## src/rtl/seq_detector_param.sv

```systemverilog
`default_nettype none
// ============================================================================
//  Module   : seq_detector_param
//  Brief    : Runtime-loadable serial pattern detector with a registered match
//             pulse, a saturating match counter and a sticky config error flag.
//  Revision : 1.0  initial release
// ============================================================================
module seq_detector_param #(
    parameter int                 MAX_LEN     = 8,
    parameter int                 CNT_W       = 8,
    parameter logic [MAX_LEN-1:0] RST_PATTERN = 8'h0D,
    parameter int                 RST_LEN     = 5,
    parameter bit                 RST_OVERLAP = 1'b1,
    parameter int                 LEN_W       = $clog2(MAX_LEN + 1)
) (
    input  logic               clk,
    input  logic               rst_n,
    input  logic               in_valid,
    input  logic               in_bit,
    input  logic               cfg_load,
    input  logic [MAX_LEN-1:0] cfg_pattern,
    input  logic [LEN_W-1:0]   cfg_len,
    input  logic               cfg_overlap,
    input  logic               cnt_clr,
    output logic               match,
    output logic [CNT_W-1:0]   match_count,
    output logic               cfg_err
);

    localparam logic [LEN_W-1:0] c_MAX_LEN = LEN_W'(MAX_LEN);
    localparam logic [CNT_W-1:0] c_CNT_MAX = '1;

    logic [MAX_LEN-1:0] r_hist;
    logic [MAX_LEN-1:0] r_pat;
    logic [LEN_W-1:0]   r_fill;
    logic [LEN_W-1:0]   r_len;
    logic               r_ovl;
    logic               r_match;
    logic               r_err;
    logic [CNT_W-1:0]   r_cnt;

    logic [MAX_LEN-1:0] w_hist_n;
    logic [LEN_W-1:0]   w_fill_n;
    logic [MAX_LEN-1:0] w_mask;
    logic               w_cfg_ok;
    logic               w_hit;

    always_comb begin
        w_hist_n = {r_hist[MAX_LEN-2:0], in_bit};
        w_fill_n = (r_fill >= c_MAX_LEN) ? c_MAX_LEN : r_fill + 1'b1;
        // Only the low r_len history bits take part in the comparison.
        w_mask = '0;
        for (int i = 0; i < MAX_LEN; i++) begin
            if (LEN_W'(i) < r_len) begin
                w_mask[i] = 1'b1;
            end
        end
        w_cfg_ok = (cfg_len != '0) && (cfg_len <= c_MAX_LEN);
        w_hit    = in_valid && !cfg_load && (w_fill_n >= r_len) &&
                   (((w_hist_n ^ r_pat) & w_mask) == '0);
    end

    always_ff @(posedge clk or negedge rst_n) begin
        if (!rst_n) begin
            r_hist  <= '0;
            r_fill  <= '0;
            r_pat   <= RST_PATTERN;
            r_len   <= LEN_W'(RST_LEN);
            r_ovl   <= RST_OVERLAP;
            r_match <= 1'b0;
            r_err   <= 1'b0;
        end else if (cfg_load) begin
            r_match <= 1'b0;
            if (w_cfg_ok) begin
                r_pat  <= cfg_pattern;
                r_len  <= cfg_len;
                r_ovl  <= cfg_overlap;
                r_err  <= 1'b0;
                r_hist <= '0;
                r_fill <= '0;
            end else begin
                r_err <= 1'b1;
            end
        end else if (in_valid) begin
            r_match <= w_hit;
            r_hist  <= w_hist_n;
            // Non-overlapping mode demands a full fresh pattern after each hit.
            r_fill  <= (w_hit && !r_ovl) ? '0 : w_fill_n;
        end else begin
            r_match <= 1'b0;
        end
    end

    always_ff @(posedge clk or negedge rst_n) begin
        if (!rst_n) begin
            r_cnt <= '0;
        end else if (cnt_clr) begin
            r_cnt <= w_hit ? CNT_W'(1) : '0;
        end else if (w_hit && (r_cnt != c_CNT_MAX)) begin
            r_cnt <= r_cnt + 1'b1;
        end
    end

    assign match       = r_match;
    assign match_count = r_cnt;
    assign cfg_err     = r_err;

endmodule
`default_nettype wire
```

## config.mk

```make
export PLATFORM = asap7
export DESIGN_NAME = seq_detector_param
export DESIGN_NICKNAME = d
export VERILOG_FILES = /design/src/rtl/seq_detector_param.sv
export SDC_FILE = /design/constraint.sdc
export NUM_CORES = 1
export LEC_CHECK = 0
export BUFFER_PORTS_ARGS = -buffer_cell BUFx4_ASAP7_75t_R
export CORE_MARGIN = 1.2
export CORE_UTILIZATION = 45
export CORNER = WC
export CTS_CLUSTER_SIZE = 24
export DETAILED_ROUTE_END_ITERATION = 8
export GPL_TIMING_DRIVEN = 0
export HOLD_SLACK_MARGIN = 6.0
export PLACE_DENSITY = 0.66
export SYNTH_ARGS = -nofsm -noshare
export SYNTH_HDL_FRONTEND = slang
export SYNTH_SLANG_ARGS = --single-unit
```

## constraint.sdc

```tcl
# times in ps, capacitances in fF
create_clock -name clk -period 840 [get_ports clk]
set_clock_uncertainty 5 [all_clocks]
set_input_delay 126 -clock clk [delete_from_list [all_inputs] [get_ports clk]]
set_output_delay 126 -clock clk [all_outputs]
set_load 1 [all_outputs]
```

==> out/qor.log, run 1 <==
INFO  layout         mostFrequentLayoutCells=DFFASRHQNx1, TIEHIx1, BUFx4
INFO  worst_setup_path cp.arrival=620ps
INFO  layout         design.final.nets=287
INFO  global_routing globalRouteTotalUtil=6.06%
INFO  power_and_ir_drop pwr_per_cell_area=2470nW/µm²
INFO  floorplanning  initial_utilization=46.8%
INFO  global_routing global_route.overflow_total=0
INFO  cts            cts-htree-levels=2
INFO  worst_setup_path worstSetupPathDepth=7
INFO  yosys          synthSimpleGateAreaFrac=20.3%
INFO  route          firstDrtPassIters=4
INFO  route          m4WireLength=38µm
INFO  flow_run       cap_viol_max_count=0
INFO  power_and_ir_drop power.leakage=376nW
INFO  global_routing grt_first_pass_wirelength=861µm
INFO  route          drcViolationCount=0
INFO  cts            cts_stage_hold_buffer_count=0
INFO  layout         layout-drive-gt1-share=34.9%
INFO  placed_design  io_buffer_count=27
INFO  worst_setup_path peak_fanout_along_the_critical_path=8
INFO  cts            clkSinkCount=34
INFO  worst_setup_path critical_path.max_stage_delay=133ps
INFO  route          top_layer=M5
INFO  layout         multiInputGateArea=14.1µm²
INFO  yosys          post_synth_main_area_contributors=DFFASRHQNx1, NOR2x1, AO21x1
INFO  layout         final-instance-count-excl-fill=327
INFO  floorplanning  die_width=10.5µm
INFO  timing         slew_headroom=57.6%
INFO  timing         worst_slack=295ps
INFO  placed_design  detailedPlacementHpwl=396µm
INFO  layout         syn2layout_area_growth=22.1%
INFO  route          m2Wirelength=199µm
INFO  floorplanning  num_rows=29
INFO  yosys          proportion_of_netlist_area_held_by_the_largest_area_contributor=43.7%
INFO  timing         tns=0ps
INFO  yosys          syn_inst=201
INFO  route          routed_wl=513µm
INFO  route          wl_per_cell=1.57µm
INFO  global_routing grt_max_degree=35
INFO  timing         holdWs=52.2ps
INFO  floorplanning  design.portCount=29
INFO  yosys          ys_warn_count=1
INFO  placed_design  total_placed_instance_area=35.4µm²
INFO  cts            tritoncts=built
INFO  timing         achievable-frequency=1830MHz
INFO  power_and_ir_drop worst_ir_drop_vdd=0.719mV
INFO  placed_design  dp_slack=286ps
INFO  placed_design  number_of_instances_in_the_placed_design=319
INFO  yosys          synth.lib_cells_used.distinct=30
INFO  layout         antenna_fix_cells=0
INFO  yosys          synth_comb_area_leader=compound AO/OA/AOI/OAI gates
INFO  power_and_ir_drop design_power_total=88.8µW
INFO  yosys          synth-adder-area-share=0%
INFO  worst_setup_path critical_path_required=915ps
INFO  yosys          syn_avg_cell_area=0.147µm²
INFO  yosys          synth_seq_cells=34
INFO  route          antenna_violating_nets_post_route=0
INFO  worst_setup_path path_delay_family=compound AO/OA/AOI/OAI gates
INFO  outcome        status=finished clean
INFO  layout         ff_latch_area=12.9µm²
INFO  placed_design  globalplace.congestion=0.555
INFO  cts            post_cts.repair.setup_buffers=0
INFO  cts            cts-buffers-inserted=5
INFO  timing         count_of_pins_over_their_slew_limit=0
INFO  timing         rsz0062_at_grt=false
INFO  yosys          post-synth-top-area-cell=DFFASRHQNx1
INFO  cts            clk_pin_slew_worst_paths=54ps
INFO  route          wl_m3=256µm
INFO  timing         final.min_clock_period=545ps
INFO  cts            cts-root-to-sink-buffers=2
INFO  worst_setup_path critical_path.n_buffers_inverters=1
INFO  cts            clkLatencyLatePin=80ps
INFO  layout         utilization=57.1%
INFO  timing         layout_worst_path_cycle_share=64.9%
INFO  cts            post_cts_resize_count=0
INFO  floorplanning  coreArea=63.0µm²
INFO  timing         worstMarginPinSlew=136ps
INFO  worst_setup_path end_kind=flip-flop
INFO  yosys          synth_sequential_area_ratio=43.7%
INFO  route          vias=2,032
INFO  worst_setup_path cp_slowest_cell=DFFASRHQNx1
INFO  floorplanning  die_h=10.5µm
INFO  yosys          compound_gate_portion_of_the_synthesized_area=22.1%
INFO  yosys          yosys.area_share.xor_xnor=5.44%
INFO  worst_setup_path worstPathCellList=OA31x2, OA31x2, OR5x1, AO21x2, OR5x1, OA211x2, BUFx6f
INFO  global_routing via_count_of_the_first_global_routing_pass=1,931
INFO  timing         finalHoldViolCount=0
INFO  timing         setup-violations-final=0
INFO  floorplanning  die-area=110µm²
INFO  layout         final.fill_count=362
INFO  worst_setup_path start_kind=flip-flop
INFO  route          detail_route.iter0.violations=48
INFO  route          detail_route.vias_per_cell=6.21
INFO  cts            cts_root_buf=BUFx2
INFO  layout         post-route-cell-area=36.0µm²
INFO  hold_path      hp-class=in -> async
INFO  worst_setup_path crit_type=reg -> reg
INFO  worst_setup_path ff2ff_path_depth=7
INFO  yosys          netlist_area=29.5µm²
==> routing by layer <==
metal	GRT usage (%)	vias to the layer above
M7	0	-
M6	0	0
M5	1.89	0
M4	2.48	20
M3	12.5	109
M2	12.7	1114
M1	-	789
==> worst paths after layout <==
check | startpoint | to | slack, ps
min reg2reg | r_hist[4]$_DFFE_PN0P_ | r_hist[5]$_DFFE_PN0P_ | 81
min | rst_n | cfg_err$_DFFE_PN0P_ | 52
max in group asynchronous | rst_n | r_pat[3]$_DFFE_PN1P_ | 696
min in group clk | cnt_clr | match_count[7]$_DFFE_PN0P_ | 57
max | r_fill[3]$_DFFE_PN0P_ | match_count[4]$_DFFE_PN0P_ | 295
max reg2reg | r_fill[3]$_DFFE_PN0P_ | match_count[4]$_DFFE_PN0P_ | 295
==> state kept, by name, indices dropped and copies added (netlist names) <==
| register | flops |
|---|---|
| cfg_err | 1 |
| match | 1 |
| match_count | 8 |
| r_fill | 4 |
| r_hist | 7 |
| r_len | 4 |
| r_ovl | 1 |
| r_pat | 8 |
==> cell usage after synthesis <==
master,count
AND2x2,6
AND3x1,9
AND4x1,2
AO21x1,16
AO21x2,1
AO22x1,1
AO31x2,3
AO32x1,4
AOI21x1,4
BUFx2,11
BUFx6f,5
DFFASRHQNx1,34
INVx1,21
NAND2x1,6
NAND3x1,1
NOR2x1,17
OA211x2,7
OA21x2,7
OA31x2,3
OAI21x1,9
OR2x2,1
OR2x4,1
OR3x1,12
OR4x1,3
OR4x2,2
OR5x1,2
OR5x2,2
TIEHIx1,1
XNOR2x2,6
XOR2x2,4
==> area by class of cell <==
cell class,instances,area share (%)
plain buffers,16,4.26
well taps,58,4.70
multi-input cells,129,39.2
repair buffers,27,7.66
flip-flops and latches,34,35.8
clock inverters,3,0.689
tie cells,34,4.13
clock buffers,5,1.01
inverters,21,2.55
==> cells by family (layout without fill, tap and decap cells) <==
family          Yosys count  after routing
other cells               1             34
xor+xnor                 10             10
flops                    34             34
compound gates           55             55
simple gates             64             64
buf+inv                  37             72
==> power breakdown <==
group	total, mW	switching (mW)	internal, mW
Clock	0.0201	0.0139	0.00619
Sequential	0.0355	0.00388	0.0316
Combinational	0.0332	0.0152	0.0177
Total	0.0888	0.0330	0.0554
Note: power is estimated with default switching activity, not from simulation.
==> inputs of run 2 (changes only) <==
ABC_AREA = 1   (was default)
clock period = 551 ps   (was 840 ps; I/O delays follow)
==> run 2 against run 1 <==
Effect of this change: critical path depth up 3; worst setup slack worse by 260 ps; via count down 0.49%; sequential power up 51%; utilization down 0.15 points; hold slack worse by 35 ps; sequential cell count unchanged; synthesized cell count up 17%; critical path type unchanged; largest power group is now combinational logic.
==> out/qor.log, run 2 <==
INFO  route          detail_route.iter0.violations=34 [-29%]
INFO  layout         multiInputGateArea=16.5µm² [+17%]
INFO  worst_setup_path end_kind=flip-flop
INFO  timing         achievable-frequency=1930MHz [+5.1%]
INFO  yosys          synth.lib_cells_used.distinct=27 [-10%]
INFO  hold_path      hp-class=in -> async
INFO  cts            clkLatencyLatePin=77ps [-3 ps]
INFO  route          wl_per_cell=1.43µm [-9.0%]
INFO  route          detail_route.vias_per_cell=5.54 [-11%]
INFO  yosys          yosys-top-cells-count=NAND2x1, INVx1, DFFASRHQNx1, NOR2x1, OAI21x1
INFO  cts            post_cts_resize_count=0 [unchanged]
INFO  yosys          synth-main-ff-cell=DFFASRHQNx1
INFO  timing         finalHoldViolCount=0 [unchanged]
INFO  placed_design  dp_slack=34.0ps [-252 ps]
INFO  timing         tns=0ps [unchanged]
INFO  layout         antenna_fix_cells=0 [unchanged]
INFO  placed_design  detailedPlacementHpwl=415µm [+4.8%]
INFO  power_and_ir_drop p_sw=55.9µW [+69%]
INFO  power_and_ir_drop power.leakage=363nW [-3.3%]
INFO  yosys          syn_inst=236 [+17%]
INFO  yosys          ys_warn_count=1 [unchanged]
INFO  timing         worst_slack=32.2ps [-263 ps]
INFO  layout         mostFrequentLayoutCells=NAND2x1, INVx1, NOR2x1, DFFASRHQNx1, TIEHIx1
INFO  outcome        status=finished clean
INFO  timing         layout_worst_path_cycle_share=94.1% [+29 points]
INFO  route          m4WireLength=26µm [-32%]
INFO  yosys          post-synth-top-area-cell=DFFASRHQNx1
INFO  cts            cts-htree-levels=2 [unchanged]
INFO  global_routing global_route.overflow_total=0 [unchanged]
INFO  power_and_ir_drop pwr_per_cell_area=3830nW/µm² [+55%]
INFO  placed_design  total_placed_instance_area=37.5µm² [+6.2%]
INFO  floorplanning  num_rows=30 [+3.4%]
INFO  global_routing grt_util_m3=12.0% [-0.47 points]
INFO  layout         syn2layout_area_growth=21.8%
INFO  power_and_ir_drop comb_power_share=37.3% [about the same]
INFO  worst_setup_path peak_fanout_along_the_critical_path=7 [-1]
INFO  route          routed_wl=521µm [+1.6%]
INFO  cts            post_cts.repair.setup_buffers=0 [unchanged]
INFO  timing         slew_headroom=60.0% [+2.4 points]
INFO  floorplanning  initial_utilization=46.8% [about the same]
INFO  route          wl_m3=251µm [-2.0%]
INFO  global_routing gr-usage-m2=14.2% [+1.5 points]
INFO  layout         layout-drive-gt1-share=22.0% [-13 points]
INFO  route          vias=2,022 [-0.49%]
INFO  floorplanning  die-area=116µm² [+5.3%]
INFO  yosys          synth_seq_cells=34 [unchanged]
INFO  placed_design  globalplace.congestion=0.532 [-4.0%]
INFO  placed_design  io_buffer_count=28 [+3.7%]
INFO  timing         holdWs=17.0ps [-35.2 ps]
INFO  flow_run       cap_viol_max_count=0 [unchanged]
INFO  global_routing via_count_of_the_first_global_routing_pass=2,063 [+6.8%]
INFO  yosys          post_synth_main_area_contributors=DFFASRHQNx1, NAND2x1, NOR2x1
INFO  global_routing grt_max_degree=35 [unchanged]
INFO  layout         final_common_cell=NAND2x1
INFO  yosys          synth_sequential_area_ratio=40.9% [-2.8 points]
INFO  layout         ff_latch_area=12.9µm² [unchanged]
INFO  layout         design.final.nets=323 [+13%]
INFO  timing         rsz0062_at_grt=false
INFO  power_and_ir_drop design_power_total=147µW [+65%]
INFO  global_routing grt_first_pass_wirelength=912µm [+5.9%]
INFO  power_and_ir_drop worst_ir_drop_vdd=0.855mV [+19%]
INFO  floorplanning  coreArea=67.4µm² [+6.9%]
INFO  layout         post-route-cell-area=38.4µm² [+6.6%]
INFO  power_and_ir_drop seqPwrFrac=36.4% [-3.6 points]
INFO  cts            cts-buffers-inserted=5 [unchanged]
INFO  floorplanning  die_h=10.8µm [+2.6%]
INFO  power_and_ir_drop p_sw_share=38.1% [+0.89 points]
INFO  floorplanning  die_width=10.8µm [+2.6%]
INFO  worst_setup_path crit_type=reg -> reg
INFO  timing         count_of_pins_over_their_slew_limit=0 [unchanged]
INFO  power_and_ir_drop clock_power_share=26.3% [+3.6 points]
INFO  route          antenna_violating_nets_post_route=0 [unchanged]
INFO  yosys          syn_avg_cell_area=0.133µm² [-9.0%]
INFO  route          m2Wirelength=223µm [+12%]
INFO  cts            cts_stage_hold_buffer_count=0 [unchanged]
INFO  yosys          proportion_of_netlist_area_held_by_the_largest_area_contributor=40.9% [-2.8 points]
INFO  route          drcViolationCount=0 [unchanged]
INFO  worst_setup_path cp.arrival=564ps [-56 ps]
INFO  timing         worstMarginPinSlew=128ps [-7.78 ps]
INFO  cts            clk_pin_slew_worst_paths=51ps [-3 ps]
INFO  yosys          netlist_area=31.5µm² [+6.9%]
INFO  global_routing globalRouteTotalUtil=6.19% [+0.14 points]
INFO  power_and_ir_drop intPower=90.6µW [+63%]
INFO  layout         final-instance-count-excl-fill=365 [+12%]
INFO  timing         setup-violations-final=0 [unchanged]
INFO  cts            cts-root-to-sink-buffers=2 [unchanged]
INFO  global_routing grt.busiest_layer=M2
INFO  cts            tritoncts=built
INFO  cts            cts_root_buf=BUFx2
INFO  floorplanning  design.portCount=29 [unchanged]
INFO  yosys          postSynth.asyncResetShare=100% [unchanged]
INFO  layout         final.fill_count=398 [+9.9%]
INFO  timing         final.min_clock_period=519ps [-26.2 ps]
INFO  cts            clkSinkCount=34 [unchanged]
INFO  yosys          synth_most_common_cell=NAND2x1
INFO  worst_setup_path start_kind=flip-flop
INFO  worst_setup_path critical_path_required=596ps [-319 ps]
INFO  placed_design  number_of_instances_in_the_placed_design=357 [+12%]
INFO  global_routing m4_track_demand_over_resource=1.71% [-0.77 points]
INFO  layout         utilization=56.9% [-0.15 points]
INFO  route          firstDrtPassIters=3 [-1]
[run 2: cell types whose count changed in the layout (fill, tap and decap cells not counted), sizes merged, moves of 7 or more]
cell	before	now
OA211	7	0
OAI21	9	17
BUF	48	40
OR3	12	5
NOR2	17	36
INV	24	37
NAND2	6	43
[run 2: power by group through the flow]
| stage | clock, mW | sequential, mW | combinational [mW] |
|---|---|---|---|
| after floorplan | 0 | 0.0541 | 0.0456 |
| after global placement | 0 | 0.0548 | 0.0548 |
| after detailed placement | 0 | 0.0549 | 0.0551 |
| after CTS | 0.0394 | 0.0536 | 0.0553 |
| after global routing | 0.0411 | 0.0540 | 0.0584 |
| final | 0.0386 | 0.0535 | 0.0547 |
[run 2: cells by family (layout without fill, tap and decap cells)]
kind of cell | Yosys count | count (layout) | share of synthesized area (%)
simple gates | 103 | 103 | 31.6
xor+xnor | 7 | 7 | 3.56
compound gates | 50 | 50 | 17.4
other cells | 1 | 34 | 0.139
buf+inv | 41 | 77 | 6.39
flops | 34 | 34 | 40.9
[run 2: metal layers]
metal | part of all wire (%) | vias up
M7 | 0 | -
M3 | 48 | 65
M6 | 0 | 0
M5 | 3.6 | 0
M4 | 5.0 | 20
M2 | 43 | 1096
M1 | - | 841
[run 2: final timing paths]
| path | start | to | slack (ps) | depth (start not counted) |
|---|---|---|---|---|
| hold / removal | rst_n | r_fill[0]$_DFFE_PN0P_ | 17 | 1 |
| setup reg to reg | r_len[2]$_DFFE_PN1P_ | match_count[0]$_DFFE_PN0P_ | 32 | 10 |
| min in group clk | cfg_pattern[1] | r_pat[1]$_DFFE_PN0P_ | 33 | 2 |
| max in group asynchronous | rst_n | r_pat[3]$_DFFE_PN1P_ | 451 | 1 |
| setup / recovery | r_len[2]$_DFFE_PN1P_ | match_count[0]$_DFFE_PN0P_ | 32 | 10 |
| hold reg to reg | cfg_err$_DFFE_PN0P_ | cfg_err$_DFFE_PN0P_ | 101 | 2 |
[run 2: layout make-up]
class / count / area share, %
multi-input combinational: 160 / 43.1
sequential: 34 / 33.6
timing repair buffer: 28 / 7.45
tap: 60 / 4.56
inverter: 37 / 4.29
tie: 34 / 3.88
clock buffer: 8 / 2.13
buffer: 4 / 0.950
[run 2: worst max-delay path, cell delays in order (launching register included)]
cell	delay [ps]
DFFASRHQNx1	128
INVx2	40
NAND2x1	53
NOR2x1	41
NOR2x1	23
NOR2x1	21
AOI21x1	29
NOR3x2	32
AOI21x1	65
NAND2x1	28
NAND2x1	24
